This run uses the IHP SG13G2 PDK with a modified .lib file. The gates' delay, capacitance and power values were changed, so the results differ from those of the original IHP SG13G2. The other PDK files (.lef, .gds, wire RC) are unchanged.

$ cat src/rtl/if_fetch_unit_pkg.sv
// rtl/if_fetch_unit_pkg.sv - shared constants and types for the instruction fetch unit
package if_fetch_unit_pkg;

    localparam int PC_WIDTH = 32;
    localparam logic [PC_WIDTH-1:0] INSTR_BYTES     = 32'd4;
    localparam logic [PC_WIDTH-1:0] NOP_INSTR       = 32'h0000_0000;
    localparam logic [PC_WIDTH-1:0] ADDR_ALIGN_MASK = 32'hFFFF_FFFC;

    typedef enum logic {
        RUN,
        DRAIN
    } fetch_state_t;

    typedef struct packed {
        logic [PC_WIDTH-1:0] pc;
        logic [PC_WIDTH-1:0] instr;
    } fetch_entry_t;

endpackage

$ cat src/rtl/if_fetch_unit_fifo.sv
// rtl/if_fetch_unit_fifo.sv - prefetch FIFO holding {pc, instr} entries
module fetch_fifo
    import if_fetch_unit_pkg::*;
#(
    parameter int DEPTH = 4
) (
    input  logic                   clk,
    input  logic                   rst,
    input  logic                   flush,
    input  logic                   push,
    input  logic                   pop,
    input  fetch_entry_t           wdata,
    output fetch_entry_t           rdata,
    output logic                   full,
    output logic                   empty,
    output logic [$clog2(DEPTH):0] count
);
    localparam int AW = $clog2(DEPTH);
    localparam int CW = AW + 1;

    fetch_entry_t   mem [DEPTH];
    logic [AW-1:0]  rd_ptr;
    logic [AW-1:0]  wr_ptr;
    logic           do_push;
    logic           do_pop;

    assign full    = (count == CW'(DEPTH));
    assign empty   = (count == '0);
    assign do_pop  = pop & ~empty;
    // A pop in the same cycle frees the slot, so a push into a full FIFO is legal then
    assign do_push = push & (~full | do_pop);
    assign rdata   = mem[rd_ptr];

    always_ff @(posedge clk) begin
        if (do_push) begin
            mem[wr_ptr] <= wdata;
        end
    end

    always_ff @(posedge clk) begin
        if (!rst || flush) begin
            rd_ptr <= '0;
            wr_ptr <= '0;
            count  <= '0;
        end else begin
            if (do_push) begin
                wr_ptr <= wr_ptr + 1'b1;
            end
            if (do_pop) begin
                rd_ptr <= rd_ptr + 1'b1;
            end
            case ({do_push, do_pop})
                2'b10:   count <= count + 1'b1;
                2'b01:   count <= count - 1'b1;
                default: ;
            endcase
        end
    end

endmodule

$ cat src/rtl/if_fetch_unit.sv
// rtl/if_fetch_unit.sv - fetch PC owner, pipelined imem requester and prefetch buffer
module if_fetch_unit
    import if_fetch_unit_pkg::*;
#(
    parameter int          FIFO_DEPTH = 4,
    parameter logic [31:0] RESET_PC   = 32'h0000_0000
) (
    input  logic        clk,
    input  logic        rst,
    input  logic        freeze,
    input  logic        branch_taken,
    input  logic [31:0] branch_addr,
    output logic        imem_req,
    output logic [31:0] imem_addr,
    input  logic        imem_gnt,
    input  logic        imem_rvalid,
    input  logic [31:0] imem_rdata,
    output logic        valid_out,
    output logic [31:0] pc_out,
    output logic [31:0] instruction_out
);
    localparam int CW = $clog2(FIFO_DEPTH) + 1;
    localparam int IW = CW + 1;

    fetch_state_t  state;
    logic [31:0]   fetch_pc;
    logic [31:0]   resp_pc;
    logic [CW-1:0] outstanding;
    logic [CW-1:0] outstanding_next;
    logic [CW-1:0] discard_cnt;
    logic [CW-1:0] fifo_count;
    logic [IW-1:0] in_use;
    fetch_entry_t  head;
    fetch_entry_t  push_entry;
    logic          grant;
    logic          accept;
    logic          pop;
    logic          fifo_empty;
    logic          fifo_full;

    // Every slot is either buffered or in flight, so a push can never overflow
    assign in_use    = {1'b0, outstanding} + {1'b0, fifo_count};
    assign imem_req  = rst & (in_use < IW'(FIFO_DEPTH));
    assign imem_addr = fetch_pc;
    assign grant     = imem_req & imem_gnt;
    assign accept    = imem_rvalid & (state == RUN) & ~branch_taken;

    assign valid_out       = rst & ~fifo_empty & ~branch_taken;
    assign pop             = valid_out & ~freeze;
    assign pc_out          = valid_out ? head.pc : '0;
    assign instruction_out = valid_out ? head.instr : NOP_INSTR;
    assign push_entry      = '{pc: resp_pc + INSTR_BYTES, instr: imem_rdata};

    always_comb begin
        outstanding_next = outstanding;
        case ({grant, imem_rvalid})
            2'b10:   outstanding_next = outstanding + 1'b1;
            2'b01:   outstanding_next = outstanding - 1'b1;
            default: ;
        endcase
    end

    always_ff @(posedge clk) begin
        if (!rst) begin
            state       <= RUN;
            fetch_pc    <= RESET_PC;
            resp_pc     <= RESET_PC;
            outstanding <= '0;
            discard_cnt <= '0;
        end else begin
            outstanding <= outstanding_next;
            if (branch_taken) begin
                // Everything still in flight after this cycle belongs to the old path
                fetch_pc    <= branch_addr & ADDR_ALIGN_MASK;
                resp_pc     <= branch_addr & ADDR_ALIGN_MASK;
                discard_cnt <= outstanding_next;
                state       <= (outstanding_next != '0) ? DRAIN : RUN;
            end else begin
                if (grant) begin
                    fetch_pc <= fetch_pc + INSTR_BYTES;
                end
                if (accept) begin
                    resp_pc <= resp_pc + INSTR_BYTES;
                end
                if (imem_rvalid && state == DRAIN) begin
                    discard_cnt <= discard_cnt - 1'b1;
                    if (discard_cnt == CW'(1)) begin
                        state <= RUN;
                    end
                end
            end
        end
    end

    always_ff @(posedge clk) begin
        if (rst && imem_rvalid) begin
            assert (outstanding != '0);
        end
        if (rst && accept) begin
            assert (!fifo_full || pop);
        end
    end

    fetch_fifo #(
        .DEPTH (FIFO_DEPTH)
    ) u_fifo (
        .clk   (clk),
        .rst   (rst),
        .flush (branch_taken),
        .push  (accept),
        .pop   (pop),
        .wdata (push_entry),
        .rdata (head),
        .full  (fifo_full),
        .empty (fifo_empty),
        .count (fifo_count)
    );

endmodule

$ cat config.mk
export PLATFORM = ihp-sg13g2
export DESIGN_NAME = if_fetch_unit
export DESIGN_NICKNAME = d
export VERILOG_FILES = /design/src/rtl/if_fetch_unit_pkg.sv /design/src/rtl/if_fetch_unit_fifo.sv /design/src/rtl/if_fetch_unit.sv
export SDC_FILE = /design/constraint.sdc
export NUM_CORES = 1
export LEC_CHECK = 0
export BUFFER_PORTS_ARGS = -buffer_cell sg13g2_buf_2
export CORE_ASPECT_RATIO = 1.75
export CORE_MARGIN = 20
export CORE_UTILIZATION = 55
export CTS_BUF_LIST = sg13g2_buf_2
export DETAILED_ROUTE_END_ITERATION = 10
export GPL_ROUTABILITY_DRIVEN = 0
export HOLD_SLACK_MARGIN = 0.06
export LIB_FILES = /design/modified/sg13g2_stdcell_typ_1p20V_25C.lib
export PLACE_DENSITY = 0.91
export SLEW_MARGIN = 0
export SYNTH_ARGS = -nofsm -noshare
export SYNTH_HDL_FRONTEND = slang
export SYNTH_HIERARCHICAL = 1
export SYNTH_SLANG_ARGS = --single-unit
$ cat constraint.sdc
create_clock -name clk -period 2.5 [get_ports clk]
set_input_delay 0.125 -clock clk [delete_from_list [all_inputs] [get_ports clk]]
set_output_delay 0.125 -clock clk [all_outputs]
set_load 0.01 [all_outputs]
$ cat ihp-sg13g2_excerpts/config.mk
# From ihp-sg13g2/config.mk (excerpt)
# The design's config.mk overrides what is set with ?=.
export DONT_USE_CELLS += \
sg13g2_lgcp_1 \
sg13g2_sighold \
sg13g2_slgcp_1 \
sg13g2_dfrbp_2
export IO_PLACER_V ?= Metal2
export IO_PLACER_H ?= Metal3
export MIN_ROUTING_LAYER    ?= Metal2
export MAX_ROUTING_LAYER    ?= Metal5
$ cat ihp-sg13g2_excerpts/tech.lef
# From ihp-sg13g2/lef/sg13g2_tech.lef (excerpt)
LAYER Metal2
  TYPE ROUTING ;
  DIRECTION VERTICAL ;
  PITCH 0.48 ;
  WIDTH 0.20 ;
END Metal2
LAYER Metal3
  TYPE ROUTING ;
  DIRECTION HORIZONTAL ;
  PITCH 0.42 ;
  WIDTH 0.20 ;
END Metal3
LAYER Metal4
  TYPE ROUTING ;
  DIRECTION VERTICAL ;
  PITCH 0.48 ;
  WIDTH 0.20 ;
END Metal4
LAYER Metal5
  TYPE ROUTING ;
  DIRECTION HORIZONTAL ;
  PITCH 0.42 ;
  WIDTH 0.20 ;
END Metal5
# From ihp-sg13g2/lef/sg13g2_stdcell.lef (excerpt)
SITE CoreSite
  CLASS CORE ;
  SIZE 0.48 BY 3.78 ;
END CoreSite
$ cat ihp-sg13g2_excerpts/setRC.tcl
# From ihp-sg13g2/setRC.tcl (excerpt)
# kohm/um and pF/um, for estimates until the routed wires are extracted.
set_layer_rc -layer Metal2 -resistance 2.53519E-03 -capacitance 1.69121E-04
set_layer_rc -layer Metal3 -resistance 1.54329E-03 -capacitance 1.82832E-04
set_layer_rc -layer Metal4 -resistance 6.31424E-04 -capacitance 1.66454E-04
set_layer_rc -layer Metal5 -resistance 6.84051E-04 -capacitance 8.57431E-05
set_wire_rc -signal -resistance 2.07259E-03 -capacitance 1.73072E-04
set_wire_rc -clock -resistance 2.48603E-03 -capacitance 1.44812E-04
$ cat ihp-sg13g2_excerpts/modified/cells.lib
/* Modified .lib (not the original IHP SG13G2 values) */
/* Excerpt of the modified library that the flow read. It holds, for a selection of cell families,
   the type with the most total area after synthesis of the first run. It also covers part of the
   worst setup path after layout of the first run. Delay tables are given for some arcs of that
   path, cut to the rows and columns near its slews and loads. Of an arc's conditions, only those
   that set its delay on the path are kept. The other tables are samples, cut to their first index
   points. Everything else is left out. */
/* /design/modified/sg13g2_stdcell_typ_1p20V_25C.lib (modified) */
library (sg13g2_stdcell_typ_1p20V_25C) {
  delay_model : table_lookup;
  capacitive_load_unit (1,pf);
  leakage_power_unit : "1pW";
  time_unit : "1ns";
  voltage_unit : "1V";
  nom_voltage : 1.2;
  power_lut_template (POWER_7x7ds1) {
    variable_1 : input_transition_time;
    variable_2 : total_output_net_capacitance;
  }
  lu_table_template (TIMING_DELAY_7x7ds1) {
    variable_1 : input_net_transition;
    variable_2 : total_output_net_capacitance;
  }
  power_lut_template (passive_POWER_7x1ds1) {
    variable_1 : input_transition_time;
  }
  cell (sg13g2_a21oi_1) {
    area : 9.072;
    cell_leakage_power : 171.716;
    pin (Y) {
      direction : "output";
      function : "!((A1*A2)+B1)";
      max_capacitance : 0.3;
      timing () {
        related_pin : "A1";
        timing_sense : negative_unate;
        timing_type : combinational;
        cell_rise (TIMING_DELAY_7x7ds1) {
          index_1 ("0.0186, 0.0966");
          index_2 ("0.001, 0.0234, 0.039");
          values ( \
            "0.0516012, 0.196573, 0.29561", \
            "0.0799126, 0.232278, 0.331781" \
          );
        }
      }
    }
    pin (A1) {
      direction : "input";
      capacitance : 0.00313448;
    }
    pin (A2) {
      direction : "input";
      capacitance : 0.00317147;
    }
    pin (B1) {
      direction : "input";
      capacitance : 0.00299342;
    }
  }
  cell (sg13g2_and2_1) {
    area : 9.072;
    cell_leakage_power : 218.8;
    pin (X) {
      direction : "output";
      function : "(A*B)";
      max_capacitance : 0.3;
      timing () {
        related_pin : "A";
        timing_sense : positive_unate;
        timing_type : combinational;
        cell_rise (TIMING_DELAY_7x7ds1) {
          index_1 ("0.0186, 0.0966, 0.174");
          index_2 ("0.001, 0.0234, 0.039");
          values ( \
            "0.078231, 0.159397, 0.210966", \
            "0.116215, 0.198529, 0.250009", \
            "0.141141, 0.22443, 0.276177" \
          );
        }
      }
    }
    pin (A) {
      direction : "input";
      capacitance : 0.00289852;
    }
    pin (B) {
      direction : "input";
      capacitance : 0.00289118;
    }
  }
  cell (sg13g2_buf_8) {
    area : 23.5872;
    cell_leakage_power : 1184.5;
    pin (X) {
      direction : "output";
      function : "A";
      max_capacitance : 2.4;
      timing () {
        related_pin : "A";
        timing_sense : positive_unate;
        timing_type : combinational;
        cell_fall (TIMING_DELAY_7x7ds1) {
          index_1 ("0.0186, 0.0966, 0.174");
          index_2 ("0.001, 0.1872");
          values ( \
            "0.0863659, 0.17616", \
            "0.137271, 0.228723", \
            "0.171164, 0.26558" \
          );
        }
      }
      internal_power () {
        related_pin : "A";
        rise_power (POWER_7x7ds1) {
          index_1 ("0.0186, 0.0966");
          index_2 ("0.001, 0.1872");
          values ( \
            "0.0269414, 0.0300226", \
            "0.0264107, 0.0285428" \
          );
        }
      }
    }
    pin (A) {
      direction : "input";
      capacitance : 0.00839446;
    }
  }
  cell (sg13g2_dfrbpq_1) {
    area : 48.9888;
    cell_leakage_power : 525.831;
    pin (Q) {
      direction : "output";
      function : "IQ";
      max_capacitance : 0.3;
    }
    pin (CLK) {
      direction : "input";
      capacitance : 0.0034621;
      internal_power () {
        rise_power (passive_POWER_7x1ds1) {
          index_1 ("0.0186, 0.0966");
          values ( \
            "0.0118201, 0.0114067" \
          );
        }
      }
    }
    pin (D) {
      direction : "input";
      capacitance : 0.00177452;
    }
    pin (RESET_B) {
      direction : "input";
      capacitance : 0.00635832;
    }
    ff (IQ,IQN) {
      clear : "RESET_B'";
      clocked_on : "CLK";
      next_state : "D";
    }
  }
  cell (sg13g2_dfrbpq_2) {
    area : 50.8032;
    pin (Q) {
      direction : "output";
      function : "IQ";
      max_capacitance : 0.6;
      timing () {
        related_pin : "CLK";
        timing_sense : non_unate;
        timing_type : rising_edge;
        cell_rise (TIMING_DELAY_7x7ds1) {
          index_1 ("0.0186, 0.0966");
          index_2 ("0.001, 0.0468, 0.078");
          values ( \
            "0.294763, 0.421071, 0.497735", \
            "0.360849, 0.487142, 0.563747" \
          );
        }
      }
    }
    pin (CLK) {
      direction : "input";
      capacitance : 0.00347382;
    }
    pin (D) {
      direction : "input";
      capacitance : 0.0017791;
    }
    pin (RESET_B) {
      direction : "input";
      capacitance : 0.0064134;
    }
    ff (IQ,IQN) {
      clear : "RESET_B'";
      clocked_on : "CLK";
      next_state : "D";
    }
  }
  cell (sg13g2_inv_1) {
    area : 5.4432;
    cell_leakage_power : 79.384;
    pin (Y) {
      direction : "output";
      function : "!(A)";
      max_capacitance : 0.3;
      timing () {
        related_pin : "A";
        timing_sense : negative_unate;
        timing_type : combinational;
        cell_rise (TIMING_DELAY_7x7ds1) {
          index_1 ("0.0186, 0.0966");
          index_2 ("0.001, 0.0234");
          values ( \
            "0.0257059, 0.106121", \
            "0.0497917, 0.159224" \
          );
        }
      }
    }
    pin (A) {
      direction : "input";
      capacitance : 0.0028101;
    }
  }
  cell (sg13g2_mux2_1) {
    area : 18.144;
    cell_leakage_power : 238.949;
    pin (X) {
      direction : "output";
      function : "(!S*A0)+(S*A1)";
      max_capacitance : 0.3;
      timing () {
        related_pin : "S";
        timing_sense : negative_unate;
        timing_type : combinational;
        when : "(A0 * !A1)";
        cell_rise (TIMING_DELAY_7x7ds1) {
          index_1 ("0.0186, 0.0966, 0.174");
          index_2 ("0.001, 0.0234");
          values ( \
            "0.122496, 0.195892", \
            "0.157795, 0.231302", \
            "0.179747, 0.253227" \
          );
        }
      }
      internal_power () {
        related_pin : "S";
        rise_power (POWER_7x7ds1) {
          index_1 ("0.0186, 0.0966");
          index_2 ("0.001, 0.0234, 0.039");
          values ( \
            "0.0110737, 0.011538, 0.0115715", \
            "0.0109622, 0.011403, 0.0114743" \
          );
        }
      }
    }
    pin (A0) {
      direction : "input";
      capacitance : 0.00258591;
    }
    pin (A1) {
      direction : "input";
      capacitance : 0.00268269;
    }
    pin (S) {
      direction : "input";
      capacitance : 0.00469679;
    }
  }
  cell (sg13g2_nand3b_1) {
    area : 12.7008;
    pin (Y) {
      direction : "output";
      function : "!(!A_N*B*C)";
      max_capacitance : 0.3;
      timing () {
        related_pin : "A_N";
        timing_sense : positive_unate;
        timing_type : combinational;
        cell_fall (TIMING_DELAY_7x7ds1) {
          index_1 ("0.0186, 0.0966");
          index_2 ("0.001, 0.0234, 0.039");
          values ( \
            "0.080717, 0.2269, 0.325821", \
            "0.114172, 0.260375, 0.359579" \
          );
        }
      }
    }
    pin (A_N) {
      direction : "input";
      capacitance : 0.00264485;
    }
    pin (B) {
      direction : "input";
      capacitance : 0.00353798;
    }
    pin (C) {
      direction : "input";
      capacitance : 0.00355791;
    }
  }
  cell (sg13g2_nand4_1) {
    area : 10.8864;
    cell_leakage_power : 91.5718;
    pin (Y) {
      direction : "output";
      function : "!(A*B*C*D)";
      max_capacitance : 0.3;
    }
    pin (A) {
      direction : "input";
      capacitance : 0.00341653;
    }
    pin (B) {
      direction : "input";
      capacitance : 0.0035823;
    }
    pin (C) {
      direction : "input";
      capacitance : 0.00360459;
    }
    pin (D) {
      direction : "input";
      capacitance : 0.00356921;
    }
  }
  cell (sg13g2_nor2_1) {
    area : 7.2576;
    cell_leakage_power : 108.63;
    pin (Y) {
      direction : "output";
      function : "!(A+B)";
      max_capacitance : 0.3;
    }
    pin (A) {
      direction : "input";
      capacitance : 0.00343597;
    }
    pin (B) {
      direction : "input";
      capacitance : 0.00329854;
    }
  }
  cell (sg13g2_nor2b_2) {
    area : 12.7008;
    pin (Y) {
      direction : "output";
      function : "!(A+!B_N)";
      max_capacitance : 0.6;
      timing () {
        related_pin : "B_N";
        timing_sense : positive_unate;
        timing_type : combinational;
        cell_rise (TIMING_DELAY_7x7ds1) {
          index_1 ("0.0966, 0.174, 0.3294, 0.6408");
          index_2 ("0.001, 0.0468, 0.078");
          values ( \
            "0.20752, 0.448786, 0.609134", \
            "0.252457, 0.495135, 0.655421", \
            "0.318435, 0.563959, 0.724312", \
            "0.409726, 0.663262, 0.823645" \
          );
        }
      }
    }
    pin (A) {
      direction : "input";
      capacitance : 0.00640896;
    }
    pin (B_N) {
      direction : "input";
      capacitance : 0.00302893;
    }
  }
  cell (sg13g2_o21ai_1) {
    area : 9.072;
    cell_leakage_power : 131.706;
    pin (Y) {
      direction : "output";
      function : "!((A1+A2)*B1)";
      max_capacitance : 0.3;
      timing () {
        related_pin : "A1";
        timing_sense : negative_unate;
        timing_type : combinational;
        cell_fall (TIMING_DELAY_7x7ds1) {
          index_1 ("0.0186, 0.0966");
          index_2 ("0.001, 0.0234");
          values ( \
            "0.0773923, 0.236111", \
            "0.122264, 0.294847" \
          );
        }
      }
    }
    pin (A1) {
      direction : "input";
      capacitance : 0.0032704;
    }
    pin (A2) {
      direction : "input";
      capacitance : 0.00324038;
    }
    pin (B1) {
      direction : "input";
      capacitance : 0.00311334;
    }
  }
  cell (sg13g2_or2_1) {
    area : 9.072;
    cell_leakage_power : 197.619;
    pin (X) {
      direction : "output";
      function : "(A+B)";
      max_capacitance : 0.3;
      timing () {
        related_pin : "B";
        timing_sense : positive_unate;
        timing_type : combinational;
        cell_rise (TIMING_DELAY_7x7ds1) {
          index_1 ("0.0966, 0.174");
          index_2 ("0.001, 0.0234");
          values ( \
            "0.0993193, 0.17559", \
            "0.123962, 0.201202" \
          );
        }
      }
    }
    pin (A) {
      direction : "input";
      capacitance : 0.00204906;
    }
    pin (B) {
      direction : "input";
      capacitance : 0.00190661;
    }
  }
  cell (sg13g2_tiehi) {
    area : 7.2576;
    cell_leakage_power : 63.8727;
    pin (L_HI) {
      direction : "output";
      function : "1";
    }
  }
  cell (sg13g2_xnor2_1) {
    area : 14.5152;
    cell_leakage_power : 227.877;
    pin (Y) {
      direction : "output";
      function : "!(A^B)";
      max_capacitance : 0.3;
      timing () {
        related_pin : "A";
        timing_sense : non_unate;
        timing_type : combinational;
        cell_rise (TIMING_DELAY_7x7ds1) {
          index_1 ("0.0186, 0.0966");
          index_2 ("0.001, 0.0234");
          values ( \
            "0.056028, 0.192007", \
            "0.0843959, 0.22514" \
          );
        }
      }
    }
    pin (A) {
      direction : "input";
      capacitance : 0.00477852;
    }
    pin (B) {
      direction : "input";
      capacitance : 0.00432506;
    }
  }
}
# results with the modified .lib
* Cells and area after synthesis of the first run, for the excerpt's cell types
** Cells by type
- dfrbpq_1 :: number 332, area 16264.3 µm²
- mux2_1 :: number 262, area 4753.7 µm²
- buf_8 :: number 38, area 896.3 µm²
- and2_1 :: number 78, area 707.6 µm²
- xnor2_1 :: number 46, area 667.7 µm²
- a21oi_1 :: number 66, area 598.8 µm²
- o21ai_1 :: number 39, area 353.8 µm²
- nand4_1 :: number 30, area 326.6 µm²
- nor2_1 :: number 31, area 225.0 µm²
- or2_1 :: number 15, area 136.1 µm²
- nand3b_1 :: number 6, area 76.2 µm²
- inv_1 :: number 12, area 65.3 µm²
- nor2b_2 :: number 2, area 25.4 µm²
- tiehi :: number 2, area 14.5 µm²
- types not in the excerpt (26) :: number 323, area 5225.5 µm²
- total :: number 1282, area 30336.8 µm²

* Slew, load and delay along the final worst setup path of the first run
With extracted wires. A load is pins plus wire; the timer also models wire resistance, so a delay can differ from the table's value at that load.
** Start of the path
- Path type :: register to register
- Clock arrival at the launching flip-flop :: 0.7902 ns
** Arcs
- dfrbpq_2 :: arc CLK->Q, edge in and out rise->rise, wire delay to the input 0.0000 ns, input slew 0.0794 ns, load 0.0131 pF, arc delay 0.3796 ns, arrival at the output 1.1697 ns
- nor3_2 :: arc A->Y, edge in and out rise->fall, wire delay to the input 0.0001 ns, input slew 0.0706 ns, load 0.0140 pF, arc delay 0.1161 ns, arrival at the output 1.2859 ns
- nor3_2 :: arc B->Y, edge in and out fall->rise, wire delay to the input 0.0002 ns, input slew 0.0801 ns, load 0.0148 pF, arc delay 0.2609 ns, arrival at the output 1.5471 ns
- nor2b_2 :: arc B_N->Y, edge in and out rise->rise, wire delay to the input 0.0002 ns, input slew 0.2292 ns, load 0.0107 pF, arc delay 0.3276 ns, arrival at the output 1.8749 ns
- or2_1 :: arc B->X, edge in and out rise->rise, wire delay to the input 0.0001 ns, input slew 0.1180 ns, load 0.0092 pF, arc delay 0.1340 ns, arrival at the output 2.0090 ns
- o21ai_1 :: arc A1->Y, edge in and out rise->fall, wire delay to the input 0.0000 ns, input slew 0.0563 ns, load 0.0133 pF, arc delay 0.1898 ns, arrival at the output 2.1988 ns
- buf_1 :: arc A->X, edge in and out fall->fall, wire delay to the input 0.0001 ns, input slew 0.2277 ns, load 0.0076 pF, arc delay 0.1811 ns, arrival at the output 2.3800 ns
- nand3b_1 :: arc A_N->Y, edge in and out fall->fall, wire delay to the input 0.0001 ns, input slew 0.0530 ns, load 0.0143 pF, arc delay 0.1820 ns, arrival at the output 2.5621 ns
- buf_8 :: arc A->X, edge in and out fall->fall, wire delay to the input 0.0002 ns, input slew 0.1548 ns, load 0.0666 pF, arc delay 0.1946 ns, arrival at the output 2.7570 ns
- buf_16 :: arc A->X, edge in and out fall->fall, wire delay to the input 0.0018 ns, input slew 0.0597 ns, load 0.0809 pF, arc delay 0.1317 ns, arrival at the output 2.8905 ns
- buf_8 :: arc A->X, edge in and out fall->fall, wire delay to the input 0.0014 ns, input slew 0.0428 ns, load 0.0626 pF, arc delay 0.1313 ns, arrival at the output 3.0232 ns
- mux2_1 :: arc S->X, edge in and out fall->rise, wire delay to the input 0.0008 ns, input slew 0.0524 ns, load 0.0071 pF, arc delay 0.1576 ns, arrival at the output 3.1816 ns
** End of the path
- Arrival :: 3.1817 ns
- Required time :: 3.0602 ns
- Path slack :: -0.1215 ns

# results with the modified .lib
==> results of run 1 <==
[placed cells by master, fill, tap and decap left out, types with 11 or more instances in the layout]
cell type	n
a21oi_1	66
and2_1	76
and4_1	24
buf_1	104
buf_16	39
buf_2	283
buf_8	31
dfrbpq_1	327
dlygate4sd3_1	95
inv_1	52
mux2_1	262
mux4_1	64
nand2_1	20
nand2b_1	11
nand3_1	30
nand4_1	30
nor2_1	27
nor3_1	20
o21ai_1	39
or2_1	15
tiehi	332
xnor2_1	46
xor2_1	32
[tightest hold or removal path: cells and delay by family]
kind	cells	cell delay, ps
muxes	1	130
buffers and inverters	2	650
[sequential cells by signal, indices dropped and copies added, names as in the netlist, named ones only]
signal	count
state	1
u_fifo/wr_ptr	2
resp_pc	30
imem_addr	30
discard_cnt	3
outstanding	3
u_fifo/count	3
u_fifo/rd_ptr	2
u_fifo/mem	256
[how the worst max path moves through the flow]
| stage | startpoint | cells past startpoint | slack [ps] | end |
|---|---|---|---|---|
| after floorplan | u_fifo/count[1] | 12 | -120 | u_fifo/mem[2][44] |
| after global placement | u_fifo/count[1] | 9 | -40 | u_fifo/mem[1][22] |
| after detailed placement | u_fifo/count[1] | 10 | -290 | u_fifo/mem[3][27] |
| after CTS | u_fifo/count[0] | 6 | 2 | imem_req |
| after global routing | u_fifo/count[1] | 10 | -260 | u_fifo/mem[2][1] |
| final | u_fifo/count[1] | 11 | -120 | u_fifo/mem[0][18] |
[stage by stage]
| stage | instance area, µm² | utilization [%] | total power, W | setup slack, ps |
|---|---|---|---|---|
| 2_1_floorplan | 33400 | - | 0.00943 | -120 |
| 3_3_place_gp | 34500 | 63.6 | 0.00963 | -37.3 |
| 3_5_place_dp | 34500 | 63.6 | 0.00969 | -294 |
| 4_1_cts | 37100 | 68.3 | 0.0116 | 2.36 |
| 5_1_grt | 39100 | 72.0 | 0.0121 | -258 |
| 6_report | 39100 | 72.0 | 0.0118 | -122 |
[cell type report]
class	instances	area, µm²
inverters	12	65.3
clock inverters	46	265
tie cells	342	2480
multi-input cells	827	12500
repair buffers	460	6570
flip-flops and latches	332	16300
clock buffers	97	880
fillers	2022	15200
[what timing repair did]
item,4_1_cts,5_1_grt
setup buffers,9,32
endpoints found under the setup margin,262,289
gates resized for setup,43,108
hold endpoints to repair,204,82
hold buffers,68,27
pin swaps,5,13
[routing by layer]
layer   vias to the layer above  global-route usage (%)  share of wire, %
Metal3                      569                    13.3                36
Metal2                     6067                    27.8                57
Metal4                        7                   0.781               6.4
Metal5                        -                       0              0.12
Metal1                     6233                       -                 -
[power by group through the flow]
stage / registers, W / clock network, W / logic, W
floorplan: 0.00861 / 0 / 0.000822
global placement: 0.00865 / 0 / 0.000976
detailed placement: 0.00868 / 0 / 0.00100
CTS: 0.00850 / 0.00208 / 0.00107
global route: 0.00853 / 0.00237 / 0.00125
finish: 0.00851 / 0.00215 / 0.00117
==> out/metrics.yaml, run 1 <==
grt-ovfl-total: 0
postRouteAntennaNets: 0
grt_pass1_vias: 12600
yosysWarnings: 4
drtIter0Drc: 922
slew_headroom_pct: 78.8
hold_path_startpoint: "imem_rdata[5]"
criticalPathCategory: "register to register"
wl_metal3_um: 23700
syn-cell-area_um2: 30300
core_um2: 54200
cp_cell_sequence: "nor3_2 -> nor3_2 -> nor2b_2 -> or2_1 -> o21ai_1 -> buf_1 -> nand3b_1 -> buf_8 -> buf_16 -> buf_8 -> mux2_1"
p_leak_nw: 1540
worst_ep_arrival_time_ps: 3180
wl_per_cell_um: 30.9
p_sw_w: 0.00225
critPathLaunchType: "register"
dieArea_um2: 76300
path_buf_inv: 4
syn_area_per_cell_um2: 23.7
antenna_found_initial: 0
grt_first_pass_wirelength_um: 89200
cp.required_ps: 3060
crit_slowest_cell: "dfrbpq_2"
hp-class: "input port to register"
powerDensity_nw_per_um2: 303
diodes: 0
setup_slack_ps: -122
wl_metal4_um: 4160
critPathCaptureType: "register"
die_height_um: 351
syn_inst: 1281
drt-metal2-wl_um: 37400
fin_nets: 2142
hold_violations: 0
violations: "fanout limit, setup timing"
rsz0062_at_grt: "yes"
dpl.cell_count: 1838
portBuffers: 163
drive_gt1_share_pct: 18.8
clockRootBuffer: "buf_2"
grt_max_degree: 17
r2r_slack_ps: -120
ir_worst_vdd_uv: 4670
p_seq_share_pct: 72.0
timing.setup.tns_ps: -6800
finalMaxSlewViolations: 0
period_minus_slack_ps: 2620
start_util_pct: 55.9
drc: 0
r2r_cells: 11
vias: 12900
insertion_delay_ps: 800
detail_route.first_pass.iterations: 5
internal_power_w: 0.00958
finalCritPeriodShare_pct: 105
comb_power_share_pct: 9.9
track_usage_pct: 10.0
status: "finished, violations left"
swShare_pct: 19.0
num_rows: 81
vias_per_cell: 6.09
worstHoldPathCells: 3
skew_ps: 54.8
max_stage_delay_ps: 380
min_delay_worst_endpoint: "u_fifo/mem[2][5]"
p_clk_share_pct: 18.2
areaGrowthSynthToFinish_pct: 28.8
finalSetupViolCount: 124
crit_family: "simple AND/OR/NAND/NOR gates"
cts.sinks: 332
cts_inserted_buffers: 97
r2r-end: "u_fifo/mem[0][18]"
instances_no_fill: 2116
clockBufferDepth: 3
htree_levels: 4
drv_cap: 0
worstMarginPinSlew_ps: 531
drv_fanout: 1
io_pins: 168
tritoncts: "built"
r2r_start: "u_fifo/count[1]"
path_clk_slew_ps: 90
die_x_um: 218
hpwl_um: 42300
timing.fmax_mhz: 381
critPathMaxFanout: 8
whs_ps: 159
tap_cells: 0
routed_wl_um: 65400
(Power assumes the default switching activity.)
==> run 2: changes to the inputs <==
--- a/config.mk
+++ b/config.mk
@@ -15,6 +15,7 @@
 export HOLD_SLACK_MARGIN = 0.06
 export LIB_FILES = /design/modified/sg13g2_stdcell_typ_1p20V_25C.lib
 export PLACE_DENSITY = 0.91
+export REMOVE_ABC_BUFFERS = 1
 export SLEW_MARGIN = 0
 export SYNTH_ARGS = -nofsm -noshare
 export SYNTH_HDL_FRONTEND = slang
# results with the modified .lib
==> run 2 against run 1 <==
  * The run still ends with fanout limit, setup timing unresolved
  * Critical endpoint is now u_fifo/mem[2][36]
  * Flip-flop and latch count is the same
  * Sequential share of layout area grew 0.16 points
  * Fmax rose by 0.15%
  * Wire length down 3.6%
  * Die area unchanged
  * Core utilization down 0.27 points
  * First-iteration DRC count down 18%
==> out/metrics.yaml, run 2 (synthesis results as in run 1) <==
status: "finished, violations left"  # unchanged
violations: "fanout limit, setup timing"  # unchanged
grt-ovfl-total: 0  # unchanged
p_leak_nw: 1530  # was 1540 nW
grt_pass1_vias: 12700  # was 12600
clockRootBuffer: "buf_2"  # unchanged
largest_reg_flops: 256  # unchanged
wl_metal4_um: 3520  # was 4160 µm
criticalPathCategory: "register to register"  # unchanged
final_common_cell: "tiehi"  # unchanged
track_usage_pct: 10.0  # about the same
num_rows: 81  # unchanged
core_um2: 54200  # unchanged
grt_first_pass_wirelength_um: 89500  # was 89200 µm
dpl_cell_area_um2: 34500  # about the same
powerDensity_nw_per_um2: 303  # about the same
finalSetupViolCount: 113  # was 124
dieArea_um2: 76300  # unchanged
drv_fanout: 1  # unchanged
critPathMaxFanout: 7  # was 8
postRouteAntennaNets: 0  # unchanged
clockBufferDepth: 3  # unchanged
period_minus_slack_ps: 2620  # about the same
drtIter0Drc: 760  # was 922
whs_ps: 228  # was 159 ps
die_height_um: 351  # unchanged
io_pins: 168  # unchanged
routed_wl_um: 63000  # was 65400 µm
use_metal4_pct: 0.376  # was 0.781%
tritoncts: "built"  # unchanged
worstHoldPathCells: 4  # was 3
detail_route.first_pass.iterations: 5  # unchanged
wl_metal3_um: 23400  # was 23700 µm
finalMaxSlewViolations: 0  # unchanged
path_clk_slew_ps: 100  # was 90 ps
tap_cells: 0  # unchanged
start_util_pct: 55.9  # unchanged
wl_per_cell_um: 29.6  # was 30.9 µm
r2r_cells: 11  # unchanged
antenna_found_initial: 0  # unchanged
finalCritPeriodShare_pct: 105  # about the same
slew_headroom_pct: 76.4  # was 78.8%
htree_levels: 4  # unchanged
areaGrowthSynthToFinish_pct: 28.3  # was 28.8%
vias: 12800  # was 12900
cts_inserted_buffers: 97  # unchanged
setup_slack_ps: -117  # was -122 ps
die_x_um: 218  # unchanged
drc: 0  # unchanged
fin_nets: 2157  # was 2142
hold_violations: 0  # unchanged
insertion_delay_ps: 820  # was 800 ps
final_area_um2: 38900  # was 39100 µm²
worstMarginPinSlew_ps: 591  # was 531 ps
drv_cap: 0  # unchanged
rsz0062_at_grt: "yes"  # unchanged
fillers: 2075  # was 2022
vias_per_cell: 6.00  # was 6.09
metal3_usage_pct: 13.7  # was 13.3%
worst_ep_arrival_time_ps: 3190  # was 3180 ps
hp-class: "input port to register"  # unchanged
hpwl_um: 42100  # was 42300 µm
top_register: "u_fifo/mem"  # unchanged
skew_ps: 63.5  # was 54.8 ps
layout_common_cells: "332 x tiehi, 325 x dfrbpq_1, 280 x buf_2, 262 x mux2_1, 115 x buf_1"  # was 332 x tiehi, 327 x dfrbpq_1, 283 x buf_2, 262 x mux2_1, 104 x buf_1
ir_worst_vdd_uv: 4660  # was 4670 µV
grt_max_degree: 17  # unchanged
use_metal2_pct: 27.7  # was 27.8%
fin_util_pct: 71.8  # was 72.0%
timing.setup.tns_ps: -4550  # was -6800 ps
drive_gt1_share_pct: 18.2  # was 18.8%
critPathLaunchType: "register"  # unchanged
diodes: 0  # unchanged
portBuffers: 163  # unchanged
critPathCaptureType: "register"  # unchanged
drt-metal2-wl_um: 36100  # was 37400 µm
timing.fmax_mhz: 382  # was 381 MHz
cts.sinks: 332  # unchanged
cp.required_ps: 3070  # was 3060 ps
power.total_w: 0.0118  # about the same
top_usage_layer: "Metal2"  # unchanged
run 2: timing repair:
item / 4_1_cts / 5_1_grt
hold endpoints to repair: 204 / 121
gates cloned: 0 / 0
endpoints found under the setup margin: 124 / 250
hold buffers: 73 / 33
pin swaps: 0 / 16
setup buffers: 2 / 54
gates resized for setup: 26 / 90
run 2: path summary, 6_finish.rpt:
path	from	slack, ps	end
setup / recovery	u_fifo/count[2]	-120	u_fifo/mem[2][36]
hold / removal	branch_addr[2]	230	imem_addr[2]
setup reg to reg	u_fifo/count[2]	-120	u_fifo/mem[2][36]
hold reg to reg	u_fifo/mem[3][51]	520	u_fifo/mem[3][51]
run 2: power breakdown:
| part | switching (W) | internal (W) |
|---|---|---|
| clock | 0.00154 | 0.000604 |
| sequential | 0.000221 | 0.00829 |
| combinational | 0.000458 | 0.000666 |
| total | 0.00221 | 0.00956 |
run 2: critical path, stage by stage, from the launching register on:
cell and delay, ps:
dfrbpq_2 390, nor3_2 130, nor3_2 200, nor2b_2 320, or2_1 140, o21ai_1 220, nor3_2 260, buf_1 180
buf_2 150, buf_16 140, buf_1 120, mux2_1 170
run 2: routing by layer:
| metal | part of all wire [%] | vias up |
|---|---|---|
| Metal2 | 57 | 6036 |
| Metal4 | 5.6 | 2 |
| Metal1 | - | 6247 |
| Metal5 | 0.0063 | - |
| Metal3 | 37 | 504 |
run 2: per-stage QoR:
step           worst slack (ps)  std cells
2_1_floorplan             -7040       1513
3_5_place_dp               -142       1826
3_3_place_gp               36.7       1826
6_report                   -117       2132
4_1_cts                   -15.7       2045
5_1_grt                    -291       2132
run 2: area by class of cell:
cell class | instances | area (µm²) | share of cell area, %
Sequential cell | 332 | 16300 | 41.8
Clock buffer | 97 | 880 | 2.26
Inverter | 12 | 65.3 | 0.168
Clock inverter | 47 | 258 | 0.662
Multi-Input combinational cell | 827 | 12500 | 32.2
Tie cell | 342 | 2480 | 6.38
Timing Repair Buffer | 475 | 6440 | 16.5
==> run 3: changes to the inputs <==
--- a/config.mk
+++ b/config.mk
@@ -14,6 +14,7 @@
 export GPL_ROUTABILITY_DRIVEN = 0
 export HOLD_SLACK_MARGIN = 0.06
 export LIB_FILES = /design/modified/sg13g2_stdcell_typ_1p20V_25C.lib
+export MAX_ROUTING_LAYER = Metal4
 export PLACE_DENSITY = 0.91
 export REMOVE_ABC_BUFFERS = 1
 export SLEW_MARGIN = 0
# results with the modified .lib
==> run 3 against run 2 <==
  * The flow still finishes with violations (fanout limit, setup timing)
  * Clock-buffer cell count unchanged
  * Setup slack worse by 6.9 ps
  * Largest power group unchanged
  * Cell area down 2.8%
  * Highest routed layer is now Metal4
==> out/metrics.yaml, run 3 (synthesis results as in run 1) <==
finalMaxSlewViolations: 0  # unchanged
drtIter0Drc: 773  # was 760
routed_wl_um: 60800  # was 63000 µm
powerDensity_nw_per_um2: 310  # was 303 nW/µm²
cts.sinks: 332  # unchanged
tap_cells: 0  # unchanged
core_um2: 54200  # unchanged
vias: 12500  # was 12800
critPathCaptureType: "register"  # unchanged
areaGrowthSynthToFinish_pct: 24.7  # was 28.3%
clockBufferDepth: 3  # unchanged
grt_max_degree: 17  # unchanged
start_util_pct: 55.9  # unchanged
finalSetupViolCount: 30  # was 113
critPathLaunchType: "register"  # unchanged
drive_gt1_share_pct: 17.5  # was 18.2%
finalCritPeriodShare_pct: 105  # about the same
metal3_usage_pct: 13.5  # was 13.7%
ir_worst_vdd_uv: 7210  # was 4660 µV
worstHoldPathCells: 4  # unchanged
cp.required_ps: 3080  # was 3070 ps
fin_nets: 2122  # was 2157
hold_violations: 0  # unchanged
slew_headroom_pct: 76.9  # was 76.4%
io_pins: 168  # unchanged
drc: 0  # unchanged
cts_inserted_buffers: 97  # unchanged
tritoncts: "built"  # unchanged
layout_common_cells: "332 x tiehi, 325 x dfrbpq_1, 279 x buf_2, 262 x mux2_1, 106 x dlygate4sd3_1"  # was 332 x tiehi, 325 x dfrbpq_1, 280 x buf_2, 262 x mux2_1, 115 x buf_1
worstMarginPinSlew_ps: 579  # was 591 ps
grt-ovfl-total: 0  # unchanged
whs_ps: 229  # was 228 ps
drt-metal2-wl_um: 34700  # was 36100 µm
use_metal2_pct: 28.1  # was 27.7%
violations: "fanout limit, setup timing"  # unchanged
wl_per_cell_um: 29.0  # was 29.6 µm
period_minus_slack_ps: 2620  # about the same
wl_metal4_um: 3310  # was 3520 µm
final_common_cell: "tiehi"  # unchanged
hold_path_startpoint: "branch_addr[2]"  # unchanged
r2r-end: "u_fifo/mem[2][57]"  # was u_fifo/mem[2][36]
insertion_delay_ps: 810  # was 820 ps
hp-class: "input port to register"  # unchanged
dpl.cell_count: 1826  # unchanged
detail_route.first_pass.iterations: 5  # unchanged
r2r_slack_ps: -120  # about the same
grt_first_pass_wirelength_um: 89900  # was 89500 µm
drv_cap: 0  # unchanged
die_height_um: 351  # unchanged
r2r_start: "u_fifo/count[2]"  # unchanged
hpwl_um: 42100  # unchanged
top_register: "u_fifo/mem"  # unchanged
drv_fanout: 1  # unchanged
die_x_um: 218  # unchanged
criticalPathCategory: "register to register"  # unchanged
track_usage_pct: 13.9  # was 10.0%
setup_slack_ps: -124  # was -117 ps
clockRootBuffer: "buf_2"  # unchanged
vias_per_cell: 5.95  # was 6.00
use_metal4_pct: 0.376  # unchanged
p_leak_nw: 1540  # was 1530 nW
portBuffers: 163  # unchanged
htree_levels: 4  # unchanged
grt_pass1_vias: 12700  # about the same
skew_ps: 61.3  # was 63.5 ps
ff_latch_area_um2: 16300  # unchanged
pre_cts_slack_ps: -142  # unchanged
path_clk_slew_ps: 100  # about the same
wl_metal3_um: 22800  # was 23400 µm
min_delay_worst_endpoint: "imem_addr[2]"  # unchanged
worst_ep_arrival_time_ps: 3200  # was 3190 ps
postRouteAntennaNets: 0  # unchanged
status: "finished, violations left"  # unchanged
r2r_cells: 10  # was 11
num_rows: 81  # unchanged
rsz0062_at_grt: "yes"  # unchanged
top_usage_layer: "Metal2"  # unchanged
timing.fmax_mhz: 381  # was 382 MHz
largest_reg_flops: 256  # unchanged
antenna_found_initial: 0  # unchanged
critPathMaxFanout: 8  # was 7
diodes: 0  # unchanged
dieArea_um2: 76300  # unchanged
fillers: 2198  # was 2075
instances_no_fill: 2097  # was 2132
multi_input_area_um2: 12500  # about the same
==> run 3: cell count changes in the layout (fill, tap and decap cells not counted), moves of 2 or more <==
cell and change:
and2_2 -2, buf_4 +2, buf_16 -26, buf_1 -19
nor2_1 +2, nor2_2 -2, buf_8 +9, and2_1 +2
==> run 3: cell type report <==
class / count / share of cell area [%]
Tie cell: 342 / 6.56
Clock buffer: 97 / 2.33
Inverter: 12 / 0.173
Clock inverter: 47 / 0.681
Timing Repair Buffer: 440 / 14.2
Multi-Input combinational cell: 827 / 33.1
Sequential cell: 332 / 43.0
==> run 3: worst max path at each step <==
stage	cells past startpoint	from	slack, ps	to
2_1_floorplan	7	u_fifo/count[2]	-7040	u_fifo/mem[1][0]
3_5_place_dp	9	u_fifo/count[2]	-140	u_fifo/mem[2][20]
6_report	10	u_fifo/count[2]	-120	u_fifo/mem[2][57]
4_1_cts	9	u_fifo/count[0]	-20	u_fifo/mem[2][3]
5_1_grt	10	u_fifo/count[2]	-260	u_fifo/mem[2][29]
3_3_place_gp	9	u_fifo/count[2]	40	u_fifo/mem[2][20]
==> run 3: where the power goes <==
part / internal, W / switching [W] / total, W
Combinational: 0.000662 / 0.000446 / 0.00111
Clock: 0.000604 / 0.00150 / 0.00211
Sequential: 0.00830 / 0.000214 / 0.00851
==> run 3: metrics by stage <==
stage	TNS (ps)	util (%)	area [µm²]	total power (W)
3_5_place_dp	-5720	63.6	34500	0.00968
2_1_floorplan	-1841020	-	31300	0.00941
6_report	-1990	69.7	37800	0.0117
5_1_grt	-24040	69.7	37800	0.0121
3_3_place_gp	0	63.6	34500	0.00962
4_1_cts	-46.1	68.2	37000	0.0117
==> run 3: metal layers <==
| metal | vias to the layer above | share of wire (%) |
|---|---|---|
| Metal4 | 0 | 5.5 |
| Metal1 | 6169 | - |
| Metal5 | - | 0 |
| Metal2 | 5836 | 57 |
| Metal3 | 478 | 37 |
==> run 3: critical path, cell delays in order (launching register included) <==
cell	delay, ps
dfrbpq_2	390
nor3_2	130
nor3_2	180
nor2b_1	300
or2_1	150
o21ai_1	230
nor3_2	230
buf_2	200
buf_2	250
buf_8	200
mux2_1	180
==> run 3: timing repair <==
action	CTS	global route
setup buffers	2	19
gates resized for setup	26	23
hold buffers	73	33
hold endpoints to repair	204	118
pin swaps	0	7
setup endpoints to repair	124	251
